$ cat config.mk
export PLATFORM = asap7
export DESIGN_NAME = ifu_fetch_queue
export DESIGN_NICKNAME = d
export VERILOG_FILES = /design/src/rtl/ifu_fetch_queue.sv
export SDC_FILE = /design/constraint.sdc
export NUM_CORES = 1
export LEC_CHECK = 0
export ABC_AREA = 1
export BUFFER_PORTS_ARGS = -buffer_cell BUFx2_ASAP7_75t_R
export CAP_MARGIN = 15
export CORE_UTILIZATION = 55
export CORNER = WC
export CTS_CLUSTER_DIAMETER = 15
export DETAILED_ROUTE_END_ITERATION = 8
export GPL_TIMING_DRIVEN = 0
export PLACE_DENSITY = 0.83
export RECOVER_POWER = 100
export SYNTH_ARGS = -nofsm -noshare
export SYNTH_HDL_FRONTEND = slang
export SYNTH_SLANG_ARGS = --single-unit
$ cat constraint.sdc
# times in ps, capacitances in fF
create_clock -name clk -period 5500 [get_ports clk]
set_input_delay 275 -clock clk [delete_from_list [all_inputs] [get_ports clk]]
set_output_delay 275 -clock clk [all_outputs]
set_load 1 [all_outputs]
$ cat src/rtl/ifu_fetch_queue.sv
`default_nettype none
// +--------------------------------------------------------------------------+
// | Module   : ifu_fetch_queue                                               |
// | Purpose  : Multi-outstanding instruction fetch unit: issues ICache        |
// |            requests, keeps an in-order PC/data queue and delivers fetch   |
// |            groups to the IBuffer; flush redirects and drops stale data.   |
// |            Optional perf counters: define IFU_FETCH_PERF_EN.              |
// | Revision : 1.0  initial release                                           |
// +--------------------------------------------------------------------------+
module ifu_fetch_queue #(
   parameter int              PLEN            = 32,
   parameter int              ILEN            = 32,
   parameter int              INSTR_PER_FETCH = 4,
   parameter int              MAX_INFLIGHT    = 4,
   parameter logic [PLEN-1:0] RESET_PC        = 32'h8000_0000
) (
   input  logic                            clk,
   input  logic                            rst,
   output logic [PLEN-1:0]                 ifu2bpu_pc_o,
   input  logic [PLEN-1:0]                 bpu2ifu_predicted_pc_i,
   output logic                            ifu2icache_req_valid_o,
   input  logic                            icache2ifu_req_ready_i,
   output logic [PLEN-1:0]                 ifu2icache_req_addr_o,
   input  logic                            icache2ifu_rsp_valid_i,
   input  logic [INSTR_PER_FETCH*ILEN-1:0] icache2ifu_rsp_data_i,
   output logic                            flush_icache_o,
   output logic                            ifu_ibuffer_rsp_valid_o,
   input  logic                            ibuffer_ifu_rsp_ready_i,
   output logic [PLEN-1:0]                 ifu_ibuffer_rsp_pc_o,
   output logic [INSTR_PER_FETCH*ILEN-1:0] ifu_ibuffer_rsp_data_o,
   input  logic                            flush_i,
   input  logic [PLEN-1:0]                 redirect_pc_i
`ifdef IFU_FETCH_PERF_EN
   ,
   output logic [31:0]                     perf_group_cnt_o,
   output logic [31:0]                     perf_drop_cnt_o
`endif
);

   localparam int c_PTR_W = $clog2(MAX_INFLIGHT);
   localparam int c_CNT_W = c_PTR_W + 1;
   localparam int c_DW    = INSTR_PER_FETCH * ILEN;
   localparam logic [c_CNT_W:0] c_MAX_OCC = (c_CNT_W+1)'(MAX_INFLIGHT);

   logic [PLEN-1:0]         r_pc;
   logic [PLEN-1:0]         r_pc_q   [MAX_INFLIGHT];
   logic [c_DW-1:0]         r_data_q [MAX_INFLIGHT];
   logic [MAX_INFLIGHT-1:0] r_done;
   logic [c_PTR_W-1:0]      r_head, r_rsp_ptr, r_tail;
   logic [c_CNT_W-1:0]      r_count;
   // r_pend: live entries still waiting for their ICache response
   logic [c_CNT_W-1:0]      r_pend;
   logic [c_CNT_W-1:0]      r_drop;

   logic [c_CNT_W:0] w_occ;
   logic             w_req_valid, w_req_fire;
   logic             w_rsp_acc, w_rsp_drop;
   logic             w_out_valid, w_deq;

   assign w_occ       = {1'b0, r_count} + {1'b0, r_drop};
   assign w_req_valid = !flush_i && (w_occ < c_MAX_OCC);
   assign w_req_fire  = w_req_valid && icache2ifu_req_ready_i;
   assign w_rsp_acc   = icache2ifu_rsp_valid_i && (r_drop == '0) && !flush_i;
   assign w_rsp_drop  = icache2ifu_rsp_valid_i && ((r_drop != '0) || flush_i);
   assign w_out_valid = r_done[r_head] && (r_count != '0) && !flush_i;
   assign w_deq       = w_out_valid && ibuffer_ifu_rsp_ready_i;

   assign ifu2bpu_pc_o            = r_pc;
   assign ifu2icache_req_addr_o   = r_pc;
   assign ifu2icache_req_valid_o  = w_req_valid;
   assign flush_icache_o          = flush_i;
   assign ifu_ibuffer_rsp_valid_o = w_out_valid;
   assign ifu_ibuffer_rsp_pc_o    = r_pc_q[r_head];
   assign ifu_ibuffer_rsp_data_o  = r_data_q[r_head];

   always_ff @(posedge clk or posedge rst) begin
      if (rst) begin
         r_pc      <= RESET_PC;
         r_done    <= '0;
         r_head    <= '0;
         r_rsp_ptr <= '0;
         r_tail    <= '0;
         r_count   <= '0;
         r_pend    <= '0;
         r_drop    <= '0;
         for (int i = 0; i < MAX_INFLIGHT; i++) begin
            r_pc_q[i]   <= '0;
            r_data_q[i] <= '0;
         end
      end else if (flush_i) begin
         // Every outstanding live request turns into a response to be dropped;
         // a response landing in this cycle is consumed here.
         r_pc      <= redirect_pc_i;
         r_done    <= '0;
         r_head    <= '0;
         r_rsp_ptr <= '0;
         r_tail    <= '0;
         r_count   <= '0;
         r_pend    <= '0;
         r_drop    <= r_drop + r_pend - c_CNT_W'(icache2ifu_rsp_valid_i);
      end else begin
         if (w_req_fire) begin
            r_pc_q[r_tail] <= r_pc;
            r_pc           <= bpu2ifu_predicted_pc_i;
            r_tail         <= r_tail + c_PTR_W'(1);
         end
         if (w_deq) begin
            r_done[r_head] <= 1'b0;
            r_head         <= r_head + c_PTR_W'(1);
         end
         if (w_rsp_acc) begin
            r_data_q[r_rsp_ptr] <= icache2ifu_rsp_data_i;
            r_done[r_rsp_ptr]   <= 1'b1;
            r_rsp_ptr           <= r_rsp_ptr + c_PTR_W'(1);
         end
         if (w_rsp_drop)
            r_drop <= r_drop - c_CNT_W'(1);
         if (w_req_fire && !w_deq)
            r_count <= r_count + c_CNT_W'(1);
         else if (!w_req_fire && w_deq)
            r_count <= r_count - c_CNT_W'(1);
         if (w_req_fire && !w_rsp_acc)
            r_pend <= r_pend + c_CNT_W'(1);
         else if (!w_req_fire && w_rsp_acc)
            r_pend <= r_pend - c_CNT_W'(1);
      end
   end

`ifdef IFU_FETCH_PERF_EN
   logic [31:0] r_perf_group, r_perf_drop;

   always_ff @(posedge clk or posedge rst) begin
      if (rst) begin
         r_perf_group <= '0;
         r_perf_drop  <= '0;
      end else begin
         if (w_deq)
            r_perf_group <= r_perf_group + 32'd1;
         if (w_rsp_drop)
            r_perf_drop <= r_perf_drop + 32'd1;
      end
   end

   assign perf_group_cnt_o = r_perf_group;
   assign perf_drop_cnt_o  = r_perf_drop;
`endif

endmodule
`default_nettype wire
==> results.cfg, run 1 <==
[place]
port_buffers = 424
dpl_cell_area_um2 = 581.9
place_hpwl_um = 9004
dpl_worst_slack_ps = 4669
dp.cells = 5062
place_congestion = 0.5830

[detailed_routing]
wirelength_um = 12400
dr.pass1.iters = 4
antenna_left = 0
drt-vias-per-instance = 7.203
vias = 36950
wl_per_cell_um = 2.418
drc = 0
drt_first_iter_violations = 1037

[power_and_ir_drop]
total_power_uw = 349.6
p_per_area_nw_per_um2 = 592.5
peakVddDrop_mv = 0.2834
leakagePower_uw = 5.735

[worst_setup_path]
worstReg2RegEnd = r_pc_q[35]
worstPathMaxFanout = 40
path_class = in -> async
cp-start-kind = input port
crit_required_ps = 5655
r2r-start = r_drop[0]
worstPathArrival_ps = 1336
reg2reg_depth = 8
cp-end-kind = asynchronous set/reset pin
r2r_slack_ps = 4854

[sta]
rsz0062_at_grt = false
max_clock_freq_mhz = 846.8
setup_viol_count_final = 0
tightest_slew_ps = 324.3
finalCritPeriodShare = 0.2147
finalClockSkew_ps = 13.35
fin_ws_ps = 4319
period_needed_ps = 1181
slew_headroom = -0.01348
hold_viol = 0
final_max_slew_viol_count = 26

[final_layout]
nNetsFinal = 5023
layout.cells.non_filler = 5129
syn2layout_area_growth_pct = 16.58
drive_above_1_share = 0.1914
antenna_cells = 0
final.fill_count = 4793
stdcell_area_um2 = 590.1

[die]
ioPinCount = 425
core_area_um2 = 916.1
die_area_um2 = 1046
start_util = 0.5525
die_width_um = 32.34
chipHeight_um = 32.34
rows = 112

[worst_hold_path]
whs_path_depth = 2
worstHoldPathType = reg -> reg
worstHoldStart = r_data_q[133]
hold_end = r_data_q[133]

[run]
maxCapViolCount = 0

[synthesis]
async_reset_ff_frac = 1.000
synth-seq-cells = 691
ys_warn_count = 1
syn_area_um2 = 506.2
synthTopCellsByCount = INVx1, DFFASRHQNx1, NOR2x1
synthCells = 3647
synth.distinct_cells = 37
synth_area_leaders = DFFASRHQNx1, NOR2x1, AO21x1
ys_seq_area_frac = 0.5175
synth.most_common_cell = INVx1
synth_top_area_frac = 0.5175
synth.avg_cell_area_um2 = 0.1388
synthFlopType = DFFASRHQNx1
synth_top_cell_by_area = DFFASRHQNx1

[global_routing]
grtUsageTotal = 0.1400
grt_overflow = 0
grt_max_degree = 41
grt_pass1_vias = 33120
grt_pass1_wl_um = 18440

[run_status]
violations = max-slew violations
status = complete, but fails checks

[clock_tree]
post-cts-setup-buffer-count = 0
cts.sinks = 691
clk_latency_ps = 137
clockBufferDepth = 3
cts_buffers = 40
clkSlewWorstSetupHoldPaths_ps = 23
cts_resized = 0
cts_tree = done
holdBufCountCts = 0
cts-root-buf = BUFx8
h-tree-depth = 2
-- cell families after synthesis --
logic type / after synthesis / share of synthesized area
buffers and inverters: 1110 / 0.1232
flip-flops: 691 / 0.5175
AO/OA/AOI/OAI: 1069 / 0.2215
XOR/XNOR: 5 / 0.001584
AND/OR/NAND/NOR: 769 / 0.1354
other: 1 / 0.00008641
adder cells (fa/ha/maj): 2 / 0.0008065
-- placed cells by master, fill, tap and decap left out, types with 10 or more instances in the layout --
cell type and instances:
BUFx2 697, NOR2x1 690, AO221x1 160, BUFx4f 12
NAND2x1 24, OAI22x1 13, AOI21x1 10, OAI21x1 11
TIEHIx1 691, INVx1 816, AND2x2 37, BUFx16f 36
DFFASRHQNx1 691, AO21x2 68, AO22x1 147, AO21x1 647
BUFx6f 29
-- layer usage --
layer / share of wire / vias up / track usage / wire length [um]
M1: - / 13080 / - / -
M2: 0.32 / 20290 / 0.3325 / 3927
M3: 0.49 / 3185 / 0.2893 / 6134
M4: 0.15 / 390 / 0.03551 / 1855
M5: 0.039 / 6 / 0.03229 / 480
M6: 0.00024 / 0 / 0 / 3
M7: 0 / - / 0 / 0
-- registers in the layout, indices dropped and copies added, names as in the netlist, 3 cells and up --
register / count
ifu2bpu_pc_o: 32
r_count: 3
r_data_q: 512
r_done: 4
r_drop: 3
r_pc_q: 128
r_pend: 3
-- power breakdown --
part	leakage [uW]	internal [uW]	switching (uW)	total [uW]
registers	1.37	126	13.6	141
logic	4.03	60.4	58.3	123
clock network	0.337	45.9	40.0	86.2
total	5.73	232	112	350
-- final cells by class --
type | instances | area, um2 | share of cell area
plain buffers | 292 | 24.30 | 0.04119
clock buffers | 58 | 15.25 | 0.02584
clock inverters | 9 | 0.6998 | 0.001186
inverters | 818 | 35.81 | 0.06068
multi-input cells | 1845 | 181.3 | 0.3072
flip-flops and latches | 691 | 261.9 | 0.4439
well taps | 281 | 8.194 | 0.01389
tie cells | 691 | 30.22 | 0.05122
repair buffers | 444 | 32.37 | 0.05485
-- critical path, cell delays in order --
cell and delay, ps:
BUFx2 23, INVx1 136, BUFx2 184, BUFx2 172, BUFx2 151, BUFx2 158, BUFx2 172
-- worst max-delay path by stage --
stage                                      end      start  slack [ps]  depth (start not counted)
global route                        r_pc_q[86]        rst        4273                          7
detailed placement  ifu_ibuffer_rsp_data_o[99]  r_head[1]        4669                          6
finish                           r_data_q[332]        rst        4319                          7
global placement              ifu2bpu_pc_o[31]        rst         -92                          2
floorplan                     ifu2bpu_pc_o[31]        rst        1047                          1
CTS                 ifu_ibuffer_rsp_data_o[92]  r_head[1]        4519                          6
-- stage by stage --
stage               utilization  setup TNS [ps]  hold slack [ps]
floorplan                     -               0            96.78
global placement         0.6282          -91.92            100.6
detailed placement       0.6352               0            100.7
CTS                      0.6526               0            101.1
global route             0.6441               0            102.5
finish                   0.6441               0            100.9
(Power assumes the default switching activity.)
==> run 2: changes to the inputs <==
Settings changed: CORE_UTILIZATION 55 to 54, PLACE_DENSITY 0.83 to 0.85.
Clock period 5500 ps to 960 ps, I/O delays scaled along.
==> results.cfg, run 2 (synthesis results as in run 1) <==
[run_status]
status = complete, but fails checks
violations = max-slew violations

[power_and_ir_drop]
clkPwrFrac = 0.237
pwr-share-seq = 0.385
p_int_uw = 1394
power.share.switching = 0.3273
leakagePower_uw = 6.244
total_power_uw = 2082
p_comb_frac = 0.379
peakVddDrop_mv = 1.630
p_sw_uw = 681.5
p_per_area_nw_per_um2 = 3318

[worst_setup_path]
critPathBufInv = 8
cp_common_cell = BUFx2
r2r-start = r_drop[0]
crit_required_ps = 1119
cp-startpoint = rst
worstPathArrival_ps = 985
slowest_delay_ps = 257
critPathTopFamily = buffers and inverters
cp-end-kind = asynchronous set/reset pin
worstPathMaxFanout = 93
path_cells = BUFx2 > BUFx2 > BUFx2 > CKINVDCx14 > BUFx2 > BUFx24 > BUFx24 > BUFx3
cp-start-kind = input port
crit_path_top_delay_cell = BUFx2
path_class = in -> async

[detailed_routing]
drt_first_iter_violations = 986
route.m3.wl_um = 6676
wl_m2_um = 4028
dr.pass1.iters = 6
dr_wl_m4_um = 2002
antenna_left = 0
vias = 39490
drc = 0
wirelength_um = 13160
drt-vias-per-instance = 7.032
wl_per_cell_um = 2.342

[sta]
finalCritPeriodShare = 0.8609
final_max_slew_viol_count = 252
rsz0062_at_grt = false
finalClockSkew_ps = 15.45
period_needed_ps = 826.4
fin_ws_ps = 133.6
slew_headroom = -1.121
setup_viol_count_final = 0
max_clock_freq_mhz = 1210
final.setup.tns_ps = 0
hold_viol = 0
tightest_slew_ps = 678.8

[run]
maxCapViolCount = 0

[global_routing]
grt_pass1_wl_um = 19930
grtUsageTotal = 0.1457
grt_overflow = 0
grt_pass1_vias = 36350
grt_max_degree = 96

[die]
core_area_um2 = 932.5
die_area_um2 = 1064
rows = 113
chipHeight_um = 32.62
die_width_um = 32.62
start_util = 0.5428
ioPinCount = 425

[final_layout]
syn2layout_area_growth_pct = 23.99
largest_reg_flops = 512
final_common_cell = BUFx2
final_cell_mix = BUFx2, INVx1, NOR2x1, DFFASRHQNx1, TIEHIx1
drive_above_1_share = 0.2650
antenna_cells = 0
nNetsFinal = 5502
max_flop_register = r_data_q
final.fill_count = 4421

[clock_tree]
clk_latency_ps = 140
cts_buffers = 40
cts-root-buf = BUFx8
holdBufCountCts = 488
post-cts-setup-buffer-count = 0
clkSlewWorstSetupHoldPaths_ps = 25
cts_tree = done
clockBufferDepth = 3
h-tree-depth = 2
cts.sinks = 691

[worst_hold_path]
worstHoldStart = icache2ifu_rsp_data_i[50]
worstHoldPathType = in -> reg

[place]
place_hpwl_um = 8872
port_buffers = 424
dpl_worst_slack_ps = 348.0
place_congestion = 0.5838
[run 2: cell types whose count changed in the layout (fill, tap and decap cells not counted), moves of 2 or more]
cell,before,now
BUFx2,697,1172
BUFx10,9,3
BUFx24,0,5
BUFx8,9,11
INVx1,816,814
INVx5,0,2
INVx8,0,2
[run 2: area by class of cell]
type	count	area, um2	share of cell area
clock inverters	16	1.735	0.002765
multi-input cells	1845	181.2	0.2887
inverters	818	36.19	0.05766
clock buffers	57	14.59	0.02325
well taps	283	8.252	0.01315
tie cells	691	30.22	0.04816
plain buffers	292	24.35	0.03880
flip-flops and latches	691	261.9	0.4174
repair buffers	923	69.12	0.1101
[run 2: worst min-delay path: cells and delay by family]
kind / cells / cell delay (ps)
compound gates: 1 / 27
buf+inv: 3 / 74
simple gates: 1 / 21
[run 2: power by group through the flow]
stage | combinational, uW | sequential, uW | clock (uW)
after floorplan | 499 | 803 | 0
after global placement | 677 | 811 | 0
after detailed placement | 689 | 810 | 0
after CTS | 786 | 800 | 493
after global routing | 827 | 808 | 512
final | 789 | 801 | 493
[run 2: worst paths after layout]
| check | end | slack, ps | depth (start not counted) |
|---|---|---|---|
| worst max-delay path | r_data_q[487] | 134 | 8 |
| worst min-delay path | r_data_q[306] | 7 | 5 |
| worst max register to register | r_data_q[259] | 311 | 10 |
| worst min register to register | r_data_q[196] | 100 | 2 |
| max in group clk | ifu_ibuffer_rsp_data_o[78] | 182 | 8 |
| min in group asynchronous | r_data_q[460] | 69 | 5 |
[run 2: per-stage QoR]
step | instance area, um2 | util | cells | hold slack, ps
final | 627.6 | 0.6730 | 5616 | 7.030
after global routing | 627.6 | 0.6730 | 5616 | 1.546
after CTS | 631.4 | 0.6771 | 5613 | 0.2614
after detailed placement | 579.4 | 0.6213 | 5052 | 80.68
after global placement | 575.6 | 0.6172 | 5044 | 86.13
after floorplan | 536.4 | - | 4337 | 58.60
[run 2: layer usage]
layer,track usage,part of all wire
M5,0.02977,0.033
M6,0,0.00061
M2,0.3389,0.31
M4,0.03442,0.15
M7,0,0
M3,0.3110,0.51
